--- src/rtl/wb_arbiter_pkg.sv ---
// rtl/wb_arbiter_pkg.sv - shared constants and types for the writeback arbiter
package wb_arbiter_pkg;

  localparam int WB_ARB_MODE_FIXED = 0;
  localparam int WB_ARB_MODE_RR    = 1;

  localparam int WB_REG_WIDTH  = 5;
  localparam int WB_DATA_WIDTH = 32;

  // Field order matches wb_ix_inf_t so wb_* can be cast into it.
  typedef struct packed {
    logic [WB_REG_WIDTH-1:0]  rd;
    logic [WB_DATA_WIDTH-1:0] data;
  } wb_req_t;

  function automatic int wb_cnt_width(input int max_wait);
    return (max_wait > 0) ? $clog2(max_wait + 1) : 1;
  endfunction

endpackage

--- src/rtl/wb_arb_picker.sv ---
// rtl/wb_arb_picker.sv - combinational one-of-N picker: urgent first, then fixed or round-robin
module wb_arb_picker
  import wb_arbiter_pkg::*;
#(
  parameter  int NUM_PIPES = 4,
  parameter  int ARB_MODE  = WB_ARB_MODE_FIXED,
  localparam int IW        = $clog2(NUM_PIPES)
) (
  input  logic [NUM_PIPES-1:0] req_i,
  input  logic [NUM_PIPES-1:0] urgent_i,
  input  logic [IW-1:0]        rr_ptr_i,
  output logic [NUM_PIPES-1:0] grant_o,
  output logic [IW-1:0]        grant_idx_o,
  output logic                 grant_valid_o
);

  logic [NUM_PIPES-1:0] urgent_req;

  assign urgent_req = urgent_i & req_i;

  function automatic logic [IW-1:0] rr_idx(input logic [IW-1:0] ptr, input int k);
    int s;
    s = int'(ptr) + k;
    if (s >= NUM_PIPES) s = s - NUM_PIPES;
    return IW'(s);
  endfunction

  // Loops run downwards so the last hit (the lowest position) wins.
  always_comb begin
    grant_o       = '0;
    grant_idx_o   = '0;
    grant_valid_o = 1'b0;
    if (|urgent_req) begin
      for (int i = NUM_PIPES - 1; i >= 0; i--) begin
        if (urgent_req[i]) grant_idx_o = IW'(i);
      end
      grant_valid_o = 1'b1;
    end else if (ARB_MODE == WB_ARB_MODE_RR) begin
      for (int k = NUM_PIPES - 1; k >= 0; k--) begin
        if (req_i[rr_idx(rr_ptr_i, k)]) grant_idx_o = rr_idx(rr_ptr_i, k);
      end
      grant_valid_o = |req_i;
    end else begin
      for (int i = NUM_PIPES - 1; i >= 0; i--) begin
        if (req_i[i]) grant_idx_o = IW'(i);
      end
      grant_valid_o = |req_i;
    end
    if (grant_valid_o) grant_o[grant_idx_o] = 1'b1;
  end

endmodule

--- src/rtl/wb_arbiter.sv ---
// rtl/wb_arbiter.sv - N-pipe writeback arbiter with one-entry buffers, aging and registered write port
module wb_arbiter
  import wb_arbiter_pkg::*;
#(
  parameter  int NUM_PIPES  = 4,
  parameter  int DATA_WIDTH = WB_DATA_WIDTH,
  parameter  int REG_WIDTH  = WB_REG_WIDTH,
  parameter  int ARB_MODE   = WB_ARB_MODE_FIXED,
  parameter  int MAX_WAIT   = 8,
  localparam int IW         = $clog2(NUM_PIPES),
  localparam int CW         = wb_cnt_width(MAX_WAIT)
) (
  input  logic                            clk_i,
  input  logic                            rst_i,
  input  logic [NUM_PIPES-1:0]            in_valid_i,
  output logic [NUM_PIPES-1:0]            in_ready_o,
  input  logic [NUM_PIPES*REG_WIDTH-1:0]  in_rd_i,
  input  logic [NUM_PIPES*DATA_WIDTH-1:0] in_data_i,
  output logic                            wb_wr_en_o,
  output logic [REG_WIDTH-1:0]            wb_rd_o,
  output logic [DATA_WIDTH-1:0]           wb_wr_data_o,
  output logic [IW-1:0]                   wb_pipe_id_o,
  output logic                            busy_o
);

  typedef struct packed {
    logic [REG_WIDTH-1:0]  rd;
    logic [DATA_WIDTH-1:0] data;
  } req_t;

  logic [NUM_PIPES-1:0]  buf_valid_q, buf_valid_d;
  req_t                  buf_q [NUM_PIPES];
  req_t                  buf_d [NUM_PIPES];
  logic [CW-1:0]         wait_q [NUM_PIPES];
  logic [CW-1:0]         wait_d [NUM_PIPES];
  logic [IW-1:0]         rr_ptr_q, rr_ptr_d;
  logic                  wb_wr_en_q, wb_wr_en_d;
  logic [REG_WIDTH-1:0]  wb_rd_q, wb_rd_d;
  logic [DATA_WIDTH-1:0] wb_wr_data_q, wb_wr_data_d;
  logic [IW-1:0]         wb_pipe_id_q, wb_pipe_id_d;

  logic [NUM_PIPES-1:0]  urgent;
  logic [NUM_PIPES-1:0]  grant;
  logic [NUM_PIPES-1:0]  accept;
  logic [IW-1:0]         grant_idx;
  logic                  grant_valid;

  always_comb begin
    urgent = '0;
    for (int i = 0; i < NUM_PIPES; i++) begin
      urgent[i] = (MAX_WAIT > 0) && buf_valid_q[i] && (wait_q[i] == CW'(MAX_WAIT));
    end
  end

  wb_arb_picker #(
    .NUM_PIPES (NUM_PIPES),
    .ARB_MODE  (ARB_MODE)
  ) u_picker (
    .req_i         (buf_valid_q),
    .urgent_i      (urgent),
    .rr_ptr_i      (rr_ptr_q),
    .grant_o       (grant),
    .grant_idx_o   (grant_idx),
    .grant_valid_o (grant_valid)
  );

  // A buffer being drained this cycle can take a new result at the same edge.
  assign in_ready_o = ~buf_valid_q | grant;
  assign accept     = in_valid_i & in_ready_o;
  assign busy_o     = |buf_valid_q;

  always_comb begin
    for (int i = 0; i < NUM_PIPES; i++) begin
      buf_valid_d[i] = buf_valid_q[i];
      buf_d[i]       = buf_q[i];
      wait_d[i]      = '0;
      if (accept[i]) begin
        buf_valid_d[i]  = 1'b1;
        buf_d[i].rd     = in_rd_i[i*REG_WIDTH +: REG_WIDTH];
        buf_d[i].data   = in_data_i[i*DATA_WIDTH +: DATA_WIDTH];
      end else if (grant[i]) begin
        buf_valid_d[i] = 1'b0;
      end else if (buf_valid_q[i]) begin
        wait_d[i] = (wait_q[i] == CW'(MAX_WAIT)) ? wait_q[i] : wait_q[i] + CW'(1);
      end
    end
  end

  always_comb begin
    rr_ptr_d     = rr_ptr_q;
    wb_wr_en_d   = 1'b0;
    wb_rd_d      = wb_rd_q;
    wb_wr_data_d = wb_wr_data_q;
    wb_pipe_id_d = wb_pipe_id_q;
    if (grant_valid) begin
      rr_ptr_d     = (int'(grant_idx) == NUM_PIPES - 1) ? '0 : grant_idx + IW'(1);
      wb_wr_en_d   = (buf_q[grant_idx].rd != '0);
      wb_rd_d      = buf_q[grant_idx].rd;
      wb_wr_data_d = buf_q[grant_idx].data;
      wb_pipe_id_d = grant_idx;
    end
  end

  always_ff @(posedge clk_i) begin
    if (rst_i) begin
      buf_valid_q  <= '0;
      rr_ptr_q     <= '0;
      wb_wr_en_q   <= 1'b0;
      wb_rd_q      <= '0;
      wb_wr_data_q <= '0;
      wb_pipe_id_q <= '0;
      for (int i = 0; i < NUM_PIPES; i++) begin
        buf_q[i]  <= '0;
        wait_q[i] <= '0;
      end
    end else begin
      buf_valid_q  <= buf_valid_d;
      rr_ptr_q     <= rr_ptr_d;
      wb_wr_en_q   <= wb_wr_en_d;
      wb_rd_q      <= wb_rd_d;
      wb_wr_data_q <= wb_wr_data_d;
      wb_pipe_id_q <= wb_pipe_id_d;
      for (int i = 0; i < NUM_PIPES; i++) begin
        buf_q[i]  <= buf_d[i];
        wait_q[i] <= wait_d[i];
      end
    end
  end

  assign wb_wr_en_o   = wb_wr_en_q;
  assign wb_rd_o      = wb_rd_q;
  assign wb_wr_data_o = wb_wr_data_q;
  assign wb_pipe_id_o = wb_pipe_id_q;

endmodule
--- config.mk ---
export PLATFORM = asap7
export DESIGN_NAME = wb_arbiter
export DESIGN_NICKNAME = d
export VERILOG_FILES = /design/src/rtl/wb_arbiter_pkg.sv /design/src/rtl/wb_arb_picker.sv /design/src/rtl/wb_arbiter.sv
export SDC_FILE = /design/constraint.sdc
export NUM_CORES = 1
export LEC_CHECK = 0
export BUFFER_PORTS_ARGS = -buffer_cell BUFx4_ASAP7_75t_R
export CAP_MARGIN = 15
export CORE_UTILIZATION = 45
export CORNER = TC
export CTS_CLUSTER_DIAMETER = 8
export DETAILED_ROUTE_END_ITERATION = 7
export HOLD_SLACK_MARGIN = 10.0
export MAX_ROUTING_LAYER = M5
export PLACE_DENSITY = 0.74
export SYNTH_ARGS = -nofsm -noshare
export SYNTH_HDL_FRONTEND = slang
export SYNTH_HIERARCHICAL = 1
export SYNTH_MINIMUM_KEEP_SIZE = 0
export SYNTH_SLANG_ARGS = --single-unit
--- constraint.sdc ---
# times in ps, capacitances in fF
create_clock -name clk_i -period 440 [get_ports clk_i]
set_clock_uncertainty 5 [all_clocks]
set_input_delay 22 -clock clk_i [delete_from_list [all_inputs] [get_ports clk_i]]
set_output_delay 22 -clock clk_i [all_outputs]
set_load 1 [all_outputs]
# == Word-level counts from Yosys, hierarchy flattened ==
# Memories as Yosys holds them, arrays and structs flattened.
# Cells that the tools add are included.
# totals
rom_bits,0
input_bits,154
latchBits,0
elab_cells,106
regBits,44
mem_count,2
out_inout_bits,45
ramBits,164
# mem_list
memory,words,word_bits,rd,rd_clocked_by_memory_dff,write_ports,line_no,rtl
buf_q,4,37,1,0,4,wb_arbiter.sv:32,req_t buf_q [NUM_PIPES];
wait_q,4,4,4,0,4,wb_arbiter.sv:34,logic [CW-1:0] wait_q [NUM_PIPES];
# op_classes
reduce_logical,17
n_div,0
n_lt_le_gt_ge,2
n_mux,52
bitwise_logic,13
multipliers,0
shifts,0
eq_ne,8
add_sub_neg,4
# ops
op,count
37-bit two-way mux,8
4-bit two-way mux,21
2-bit two-way mux,9
4-bit by 1-bit adder with 4-bit output (second input constant),4
4-bit == test (second input constant),4
1-bit two-way mux,13
4-bit AND,2
1-bit bitwise OR,8
2-bit AND reduction,4
2-bit nonzero test,4
4-bit OR reduction,2
1-bit logical AND,5
5-bit nonzero test,1
1-bit inequality test (second input constant),4
4-bit inverter,1
4-bit bitwise OR,1
2-bit by 3-bit < comparator with 1-bit output (second input constant),1
1-bit demux with 2-bit select,1
2-bit by 1-bit greater-or-equal comparator with 1-bit output (second input constant),1
2-bit OR reduction,1
1-bit inverter,1

# == Depth between registers and ports, before layout ==
# Gate-level depths: netlist of run 1.
# depth
ltp_word,18
depth_mapped,13
ltp_nobuf,9

# == By module ==
# Netlist of run 1, hierarchy kept.
# by_module_without_submodules
mod,cells_per_inst,instances,seq_area_each_um2,area_per_inst_um2
wb_arbiter,933,1,61.236,126.671
wb_arb_picker,20,1,0.000,2.085

# == Worst setup path after synthesis of run 1 ==
# OpenSTA, ideal clock, no wires.
# synth_path
kind,register to register
from,reg buf_valid_q[2]
to,mem buf_q[0][10] in the netlist's numbering
setup_time_ps,20.2
period_less_slack_ps,405.1
path_slack_ps,34.9
path_buffers,4
arrival_time_ps,379.8
stages_incl_launch_ff,14
required_time_ps,414.8
cell_sequence,DFFHQNx1 > INVx1 > AND5x1 > NAND2x1 > AO32x1 > AO32x1 > BUFx6f > AOI211x1 > OR2x2 > BUFx2 > AND3x1 > BUFx3 > BUFx2 > AO22x1
# synth_rtl
item,line_no,rtl
"start, declared",wb_arbiter.sv:31,"logic [NUM_PIPES-1:0] buf_valid_q, buf_valid_d;"
"start signal, assigned",wb_arbiter.sv:117,buf_valid_q <= buf_valid_d;
"end, declared",wb_arbiter.sv:32,

==> results of run 1 <==
## flip-flops by register name (all words and copies together) (netlist names)
name / count
buf_valid_q: 4
wb_pipe_id_o: 2
wb_rd_o: 5
buf_q: 148
wait_q: 16
wb_wr_en_o: 1
wb_wr_data_o: 32
## critical path, stage by stage, from the launching register on
cell and delay (ps):
DFFHQNx1 70, AND5x2 48, NAND2x1 10, AO32x1 31, AO32x2 47, BUFx6f 26, BUFx24 29, OA211x2 55
OR3x1 30, OA211x2 38
## area by class of cell
type / count / share of cell area [%]
flip-flops and latches: 208 / 31.0
well taps: 124 / 1.85
inverters: 206 / 4.67
clock buffers: 42 / 3.13
clock inverters: 2 / 0.0745
repair buffers: 782 / 32.9
multi-input cells: 458 / 26.4
## power breakdown
| group | internal, mW | switching (mW) |
|---|---|---|
| clock network | 0.256 | 0.206 |
| logic | 0.217 | 0.146 |
| registers | 0.622 | 0.0209 |
| total | 1.10 | 0.373 |
## what timing repair did
action / CTS / global route
gates resized for setup: 1 / 7
setup buffers: 1 / 12
hold buffers: 252 / 304
endpoints found under the setup margin: 4 / 35
pin swaps: 1 / 16
hold endpoints to repair: 169 / 169
## through the flow
stage,hold WS [ps],std cells
after floorplan,22.1,945
after global placement,48.5,1209
after detailed placement,48.6,1209
after CTS,-54.2,1506
after global routing,-8.17,1822
final,-2.66,1822
## placed cells by master, fill, tap and decap left out, types with 7 or more instances in the layout
master    count
BUFx3        19
OA211x2     115
INVx2         7
NAND2x1      83
BUFx4       201
BUFx6f        7
AO22x1      149
DFFHQNx1    208
NOR2x1        9
BUFx8        24
AOI21x1       9
AND2x2       10
INVx1       198
OR3x1        41
BUFx2       563
AND3x1        8
## worst paths after layout
path                      start          endpoint  slack [ps]  cells after the start
setup / recovery   wait_q[2][1]  wb_wr_data_o[22]          -2                      9
hold reg to reg    wait_q[3][3]      wait_q[3][0]          65                      1
hold / removal    in_data_i[19]      buf_q[0][19]          -3                      5
setup reg to reg   wait_q[2][1]  wb_wr_data_o[22]          -2                      9
## layer usage
layer / vias up / share of wire [%]
M1: 4669 / -
M2: 6294 / 34
M3: 893 / 51
M4: 187 / 9.8
M5: 0 / 4.3
M6: 0 / 0
M7: - / 0
==> impl_results.md, run 1 <==
* Final Util at 69.6%
* Unrepaired setup endpoints after global routing: yes
* Fin crit share at 100%
* CTS tree: built
* Cell count after synthesis at 945
* Chip Width at 18.8 microns
* Syn nets at 1,099
* Final nets at 1,836
* Fin area at 196 sq um
* Share of cells above drive strength 1 at 57.5%
* Fin worst setup slack at -2.00 ps
* CTS H-tree lvls at 1
* Routed wl M4 at 371 microns
* Post-layout min period at 442 ps
* Boundary pin count at 199
* First-pass GRT wire length at 4960 microns
* Worst hold slack at -2.66 ps
* Die boundary height at 18.8 microns
* DR pass1 iterations at 4
* Fillers at 1,162
* Hpwl dp at 1990 microns
* Syn Area/Cell at 0.135 sq um
* Clock slew at reported path FFs at 16 ps
* Routed WL at 3770 microns
* Max Freq at 2260 MHz
* Avg WL per Cell at 2.07 microns
* Outcome: finished, violations left
* Starting Density at 45.4%
* Power Density at 7510 nW/um^2
* Critical Path Sink Type: register
* Port buffer count at 198
* Mapped Area at 128 sq um
* Die area at 355 sq um
* Max-slew violation count at 0
* M3 Track Usage GR at 21.4%
* Max-Cap Viols at 0
* P&R area growth vs syn at 53.3%
* Headroom to the max-slew limit at 46.9%
* Post-route ant nets at 0
* Final Power at 1.47 mW
* Grt total ovfl at 0
* Final setup fails at 3
* Vias per Instance at 6.61
* Worst path required time at 524 ps
* Crit path DAT at 526 ps
* WL M2 at 1300 microns
* Grt peak-use layer: M2
* Iteration-0 DRC Markers at 216
* Place WS at 19.0 ps
* Reg area at 60.7 sq um
* GP Congestion at 0.579
* DR DRC count at 0
* Area taken by multi-input logic gates at 51.7 sq um
* CTS Buffer Depth at 3
* Clk sinks at 208
* CP Max Fanout at 76
* Via count at 12,043
* TritonCTS buffer count at 26
* HP Class: in -> reg
* Routed M3 length at 1940 microns
* Total Routing Usage GR at 13.9%
* Vias in the first global route at 9,684
* Slew @ Worst Pin at 170 ps
* Syn. warnings at 33
* Routing usage on M4 at 2.60%
* Maximum vdd drop at 2700 uV
* Largest net degree at the start of global routing at 77
* Worst-Skew Late Latency at 98 ps
* Clock Root Buffer: BUFx4
* Final Hold Fails at 26
* Placed Instance Area at 147 sq um
* WS Path Type: reg -> reg
* Leak Pwr at 179 nW
* ANT cells at 0
* Critical path startpoint category: register
* Violated checks: negative hold slack, negative setup slack
* Std cell rows at 62
* GRT M2 Usage at 24.9%
* Core area at 281 sq um
* Setup TNS at -5.68 ps
(Power assumes the default switching activity.)
==> run 2, diff against run 1 <==
Settings changed: SETUP_SLACK_MARGIN set to 40.0.
==> impl_results.md, run 2 (same netlist as run 1, synthesis figures left out) <==
* Final Util at 73.4% (was 69.6%)
* CTS H-tree lvls at 1 (unchanged)
* Std cell rows at 62 (unchanged)
* Final nets at 1,894 (was 1,836)
* ANT cells at 0 (unchanged)
* Fin crit share at 92.1% (was 100%)
* HP Start: in_data_i[87] (was in_data_i[19])
* Share of cells above drive strength 1 at 59.4% (was 57.5%)
* Post-layout min period at 405 ps (was 442 ps)
* Setup TNS at 0 ps (was -5.68 ps)
* Max reg flops at 148 (unchanged)
* P&R area growth vs syn at 61.6% (was 53.3%)
* Die area at 355 sq um (unchanged)
* Clock slew at reported path FFs at 16 ps (about the same)
* Most frequent cells in the layout: BUFx2, DFFHQNx1, INVx1 (was BUFx2, DFFHQNx1, BUFx4)
* Worst path required time at 524 ps (about the same)
* CTS Buffer Depth at 3 (unchanged)
* Violated checks: negative hold slack (was negative hold slack, negative setup slack)
* Max Freq at 2470 MHz (was 2260 MHz)
* Post-route ant nets at 0 (unchanged)
* Routed M3 length at 2230 microns (was 1940 microns)
* Worst setup startpoint: buf_valid_q[2] (was wait_q[2][1])
* Final setup fails at 0 (was 3)
* Place WS at 28.7 ps (was 19.0 ps)
* Avg WL per Cell at 2.34 microns (was 2.07 microns)
* Slew @ Worst Pin at 178 ps (was 170 ps)
* Die boundary height at 18.8 microns (unchanged)
* Core area at 281 sq um (unchanged)
* Vias per Instance at 6.87 (was 6.61)
* Placed Instance Area at 148 sq um (was 147 sq um)
* DR DRC count at 0 (unchanged)
* Chip Width at 18.8 microns (unchanged)
* Routed wl M4 at 491 microns (was 371 microns)
* Grt total ovfl at 0 (unchanged)
* WL M2 at 1410 microns (was 1300 microns)
* Fin area at 206 sq um (was 196 sq um)
* Vias in the first global route at 10,035 (was 9,684)
* Worst hold slack at -16.3 ps (was -2.66 ps)
* CP Max Fanout at 10 (was 76)
* Critical Path Sink Type: register (unchanged)
* Hpwl dp at 2010 microns (was 1990 microns)
* CTS tree: built (unchanged)
* Final Hold Fails at 18 (was 26)
* Unrepaired setup endpoints after global routing: yes (unchanged)
* Register with the most flip-flops: buf_q (unchanged)
* Critical R2R Capture: wb_wr_data_o[10] (was wb_wr_data_o[22])
* Outcome: finished, violations left (unchanged)
* Commonest non-fill, non-tap cell in the layout: BUFx2 (unchanged)
* Power Density at 7480 nW/um^2 (was 7510 nW/um^2)
* Largest net degree at the start of global routing at 69 (was 77)
* R2R setup slack at 35 ps (was -2 ps)
* GP Congestion at 0.615 (was 0.579)
* Crit path DAT at 489 ps (was 526 ps)
* Routed WL at 4400 microns (was 3770 microns)
* First-pass GRT wire length at 5050 microns (was 4960 microns)
* Clk sinks at 208 (unchanged)
* Via count at 12,922 (was 12,043)
* Worst setup endpoint: wb_wr_data_o[10] (was wb_wr_data_o[22])
* WS Path Type: reg -> reg (unchanged)
* DR pass1 iterations at 6 (was 4)
* Worst r2r path cells at 11 (was 9)
* Total Routing Usage GR at 14.1% (was 13.9%)
* TritonCTS buffer count at 25 (was 26)
* Clock Root Buffer: BUFx4 (unchanged)
* Port buffer count at 198 (unchanged)
* Iteration-0 DRC Markers at 258 (was 216)
* Max-Cap Viols at 0 (unchanged)
* Critical path startpoint category: register (unchanged)
* Headroom to the max-slew limit at 44.2% (was 46.9%)
* Starting Density at 45.4% (unchanged)
* Leak Pwr at 193 nW (was 179 nW)
* Final Non-Filler Cells at 1,882 (was 1,822)
* R2R Path Start: buf_valid_q[2] (was wait_q[2][1])
* Maximum vdd drop at 2610 uV (was 2700 uV)
* Max-slew violation count at 0 (unchanged)
* Fin worst setup slack at 34.6 ps (was -2.00 ps)
* Worst-Skew Late Latency at 98 ps (about the same)
* Boundary pin count at 199 (unchanged)
* HP Class: in -> reg (unchanged)
* Placed Cells at 1,214 (was 1,209)
run 2: cell count changes in the layout (fill, tap and decap cells not counted), sizes merged:
cell | before | now
BUF | 824 | 883
INV | 208 | 209
run 2: how the worst min path moves through the flow:
stage                                end  slack (ps)  cells after the start
after floorplan           buf_valid_q[0]          22                      2
after global placement      buf_q[3][25]          48                      2
after detailed placement     buf_q[1][0]          49                      2
after CTS                    buf_q[2][9]         -52                      2
after global routing        buf_q[2][36]         -20                      4
final                       buf_q[2][23]         -16                      4
run 2: worst max-delay path, stage by stage, from the launching register on:
cell and delay, ps:
DFFHQNx1 59, INVx2 15, AND5x2 44, NAND2x1 11, AO32x1 27, AO32x2 49, BUFx6f 30, BUFx12f 23
BUFx12f 23, OA211x2 32, OR3x1 31, OA211x2 40
run 2: metal layers:
layer	global-route usage, %	share of wire, %	vias up
M1	-	-	4787
M2	25.4	32	6704
M3	21.5	51	1179
M4	2.46	11	252
M5	3.57	6.1	0
M6	-	0	0
M7	-	0	-
run 2: timing repair:
action | 4_1_cts | 5_1_grt
pin swaps | 6 | 59
setup buffers | 17 | 14
endpoints found under the hold margin | 169 | 169
cloned | 1 | 20
setup endpoints to repair | 118 | 113
hold buffers | 257 | 314
resized for setup | 10 | 65
run 2: final cells by class:
cell class | instances | area [sq um]
Sequential cell | 208 | 60.7
Clock inverter | 3 | 0.219
Timing Repair Buffer | 841 | 73.6
Inverter | 206 | 9.14
Tap cell | 124 | 3.62
Clock buffer | 42 | 6.36
Multi-Input combinational cell | 458 | 52.7
Fill cell | 1020 | 74.9
run 2: power by group:
part           internal (mW)  switching, mW  leakage (nW)
Sequential             0.622         0.0214          46.7
Combinational          0.252          0.165           137
Clock                  0.272          0.210          8.71
Total                   1.15          0.396           193
run 2: per-stage QoR:
stage,hold slack [ps],power [mW]
6_report,-16.3,1.54
5_1_grt,-20.2,1.57
4_1_cts,-52.3,1.43
3_5_place_dp,48.7,0.922
3_3_place_gp,48.5,0.921
2_1_floorplan,22.1,0.843
==> run 3, diff against run 2 <==
Settings changed: ABC_AREA set to 1, REMOVE_ABC_BUFFERS set to 1, SKIP_LAST_GASP set to 1.
==> impl_results.md, run 3 <==
* Final nets at 1,954 (was 1,894)
* Share of cells above drive strength 1 at 59.6% (was 59.4%)
* Total Routing Usage GR at 14.2% (was 14.1%)
* Fin crit share at 93.0% (was 92.1%)
* Final Hold Fails at 8 (was 18)
* Final setup fails at 0 (unchanged)
* Worst-Skew Late Latency at 97 ps (was 98 ps)
* TritonCTS buffer count at 25 (unchanged)
* Port buffer count at 198 (unchanged)
* Place WS at 40.1 ps (was 28.7 ps)
* Avg WL per Cell at 2.18 microns (was 2.34 microns)
* Core area at 292 sq um (was 281 sq um)
* ANT cells at 0 (unchanged)
* Largest net degree at the start of global routing at 52 (was 69)
* Maximum vdd drop at 3000 uV (was 2610 uV)
* Clock slew at reported path FFs at 16 ps (about the same)
* CP Max Fanout at 51 (was 10)
* HP Class: in -> reg (unchanged)
* Placed Instance Area at 152 sq um (was 148 sq um)
* Post-route ant nets at 0 (unchanged)
* Max reg flops at 148 (unchanged)
* Syn Area/Cell at 0.134 sq um (was 0.135 sq um)
* Routed wl M4 at 426 microns (was 491 microns)
* Crit path DAT at 484 ps (was 489 ps)
* Most frequent cells in the layout: BUFx2, DFFHQNx1, INVx1 (unchanged)
* CTS Buffer Depth at 3 (unchanged)
* Std cell rows at 63 (was 62)
* Critical Path Sink Type: register (unchanged)
* Die boundary height at 19.2 microns (was 18.8 microns)
* Max-slew violation count at 0 (unchanged)
* Slew @ Worst Pin at 170 ps (was 178 ps)
* WL M2 at 1350 microns (was 1410 microns)
* Fin area at 205 sq um (was 206 sq um)
* Iteration-0 DRC Markers at 161 (was 258)
* Max Freq at 2440 MHz (was 2470 MHz)
* Outcome: finished, violations left (unchanged)
* Worst hold slack at -13.3 ps (was -16.3 ps)
* Fin worst setup slack at 30.7 ps (was 34.6 ps)
* Clk sinks at 208 (unchanged)
* Starting Density at 45.7% (was 45.4%)
* Cell count after synthesis at 998 (was 945)
* GP Congestion at 0.579 (was 0.615)
* Max-Cap Viols at 0 (unchanged)
* Commonest non-fill, non-tap cell in the layout: BUFx2 (unchanged)
* Violated checks: negative hold slack (unchanged)
* First-pass GRT wire length at 5130 microns (was 5050 microns)
* Power Density at 7580 nW/um^2 (was 7480 nW/um^2)
* Leak Pwr at 189 nW (was 193 nW)
* Clock Root Buffer: BUFx4 (unchanged)
* Final Util at 70.3% (was 73.4%)
* Routed WL at 4220 microns (was 4400 microns)
* Via count at 12,576 (was 12,922)
* Unrepaired setup endpoints after global routing: yes (unchanged)
* Hpwl dp at 2030 microns (was 2010 microns)
* Critical path startpoint category: register (unchanged)
* Worst path required time at 515 ps (was 524 ps)
* Boundary pin count at 199 (unchanged)
* Mapped Area at 133 sq um (was 128 sq um)
* Grt total ovfl at 0 (unchanged)
* DR pass1 iterations at 4 (was 6)
* Chip Width at 19.2 microns (was 18.8 microns)
* Syn. warnings at 33 (unchanged)
* CTS tree: built (unchanged)
* WS Path Type: reg -> reg (unchanged)
* CTS H-tree lvls at 1 (unchanged)
* Routed M3 length at 2240 microns (was 2230 microns)
* DR DRC count at 0 (unchanged)
* Headroom to the max-slew limit at 46.9% (was 44.2%)
* Vias in the first global route at 10,308 (was 10,035)
* Post-layout min period at 409 ps (was 405 ps)
* Register with the most flip-flops: buf_q (unchanged)
* P&R area growth vs syn at 53.9% (was 61.6%)
* Die area at 369 sq um (was 355 sq um)
* Vias per Instance at 6.49 (was 6.87)
## run 3: critical path, cell delays in order (launching register included)
cell      delay, ps
DFFHQNx1         57
NAND2x1          15
OR3x1            35
NOR2x1           18
BUFx3            21
AOI22x1          12
NAND3x1          36
NAND2x2          18
BUFx3            26
BUFx12f          24
AO21x1           40
AO21x1           23
AND2x2           20
AOI21x1          13
## run 3: cell type report
type                       count  area [sq um]
fill                        1177          86.9
timing repair buffer         837          69.0
sequential                   208          60.7
multi-input combinational    519          57.0
inverter                     209          9.33
clock buffer                  38          5.45
tap                          126          3.67
clock inverter                 1        0.0729
## run 3: per-layer routing
metal / global-route usage, % / part of all wire (%) / up-vias
M3: 23.6 / 53 / 923
M7: - / 0 / -
M5: 2.65 / 4.8 / 0
M1: - / - / 4895
M4: 2.59 / 10 / 200
M6: - / 0 / 0
M2: 23.7 / 32 / 6558
## run 3: what timing repair did
action / CTS / global route
pin swaps: 13 / 14
gates cloned: 0 / 4
hold buffers: 268 / 324
hold endpoints to repair: 185 / 182
setup buffers: 20 / 9
setup endpoints to repair: 13 / 165
resized for setup: 2 / 36
## run 3: where the power goes
group	switching (mW)	leakage [nW]	total, mW	internal (mW)
Sequential	0.0297	46.6	0.668	0.638
Clock	0.197	7.19	0.426	0.228
Combinational	0.201	135	0.461	0.260
## run 3: through the flow
stage               power, mW  instances  TNS [ps]
floorplan               0.907        933     -6287
global placement         1.02       1274         0
detailed placement       1.03       1274         0
CTS                      1.48       1601         0
global route             1.59       1938         0
finish                   1.55       1938         0
## run 3: path summary, 6_finish.rpt
check,from,endpoint,slack (ps),depth (start not counted)
setup / recovery,wait_q[3][0],wb_wr_data_o[13],31,13
hold / removal,in_data_i[117],buf_q[3][21],-13,4
setup reg to reg,wait_q[3][0],wb_wr_data_o[13],31,13
hold reg to reg,buf_q[1][6],wb_wr_data_o[6],55,2
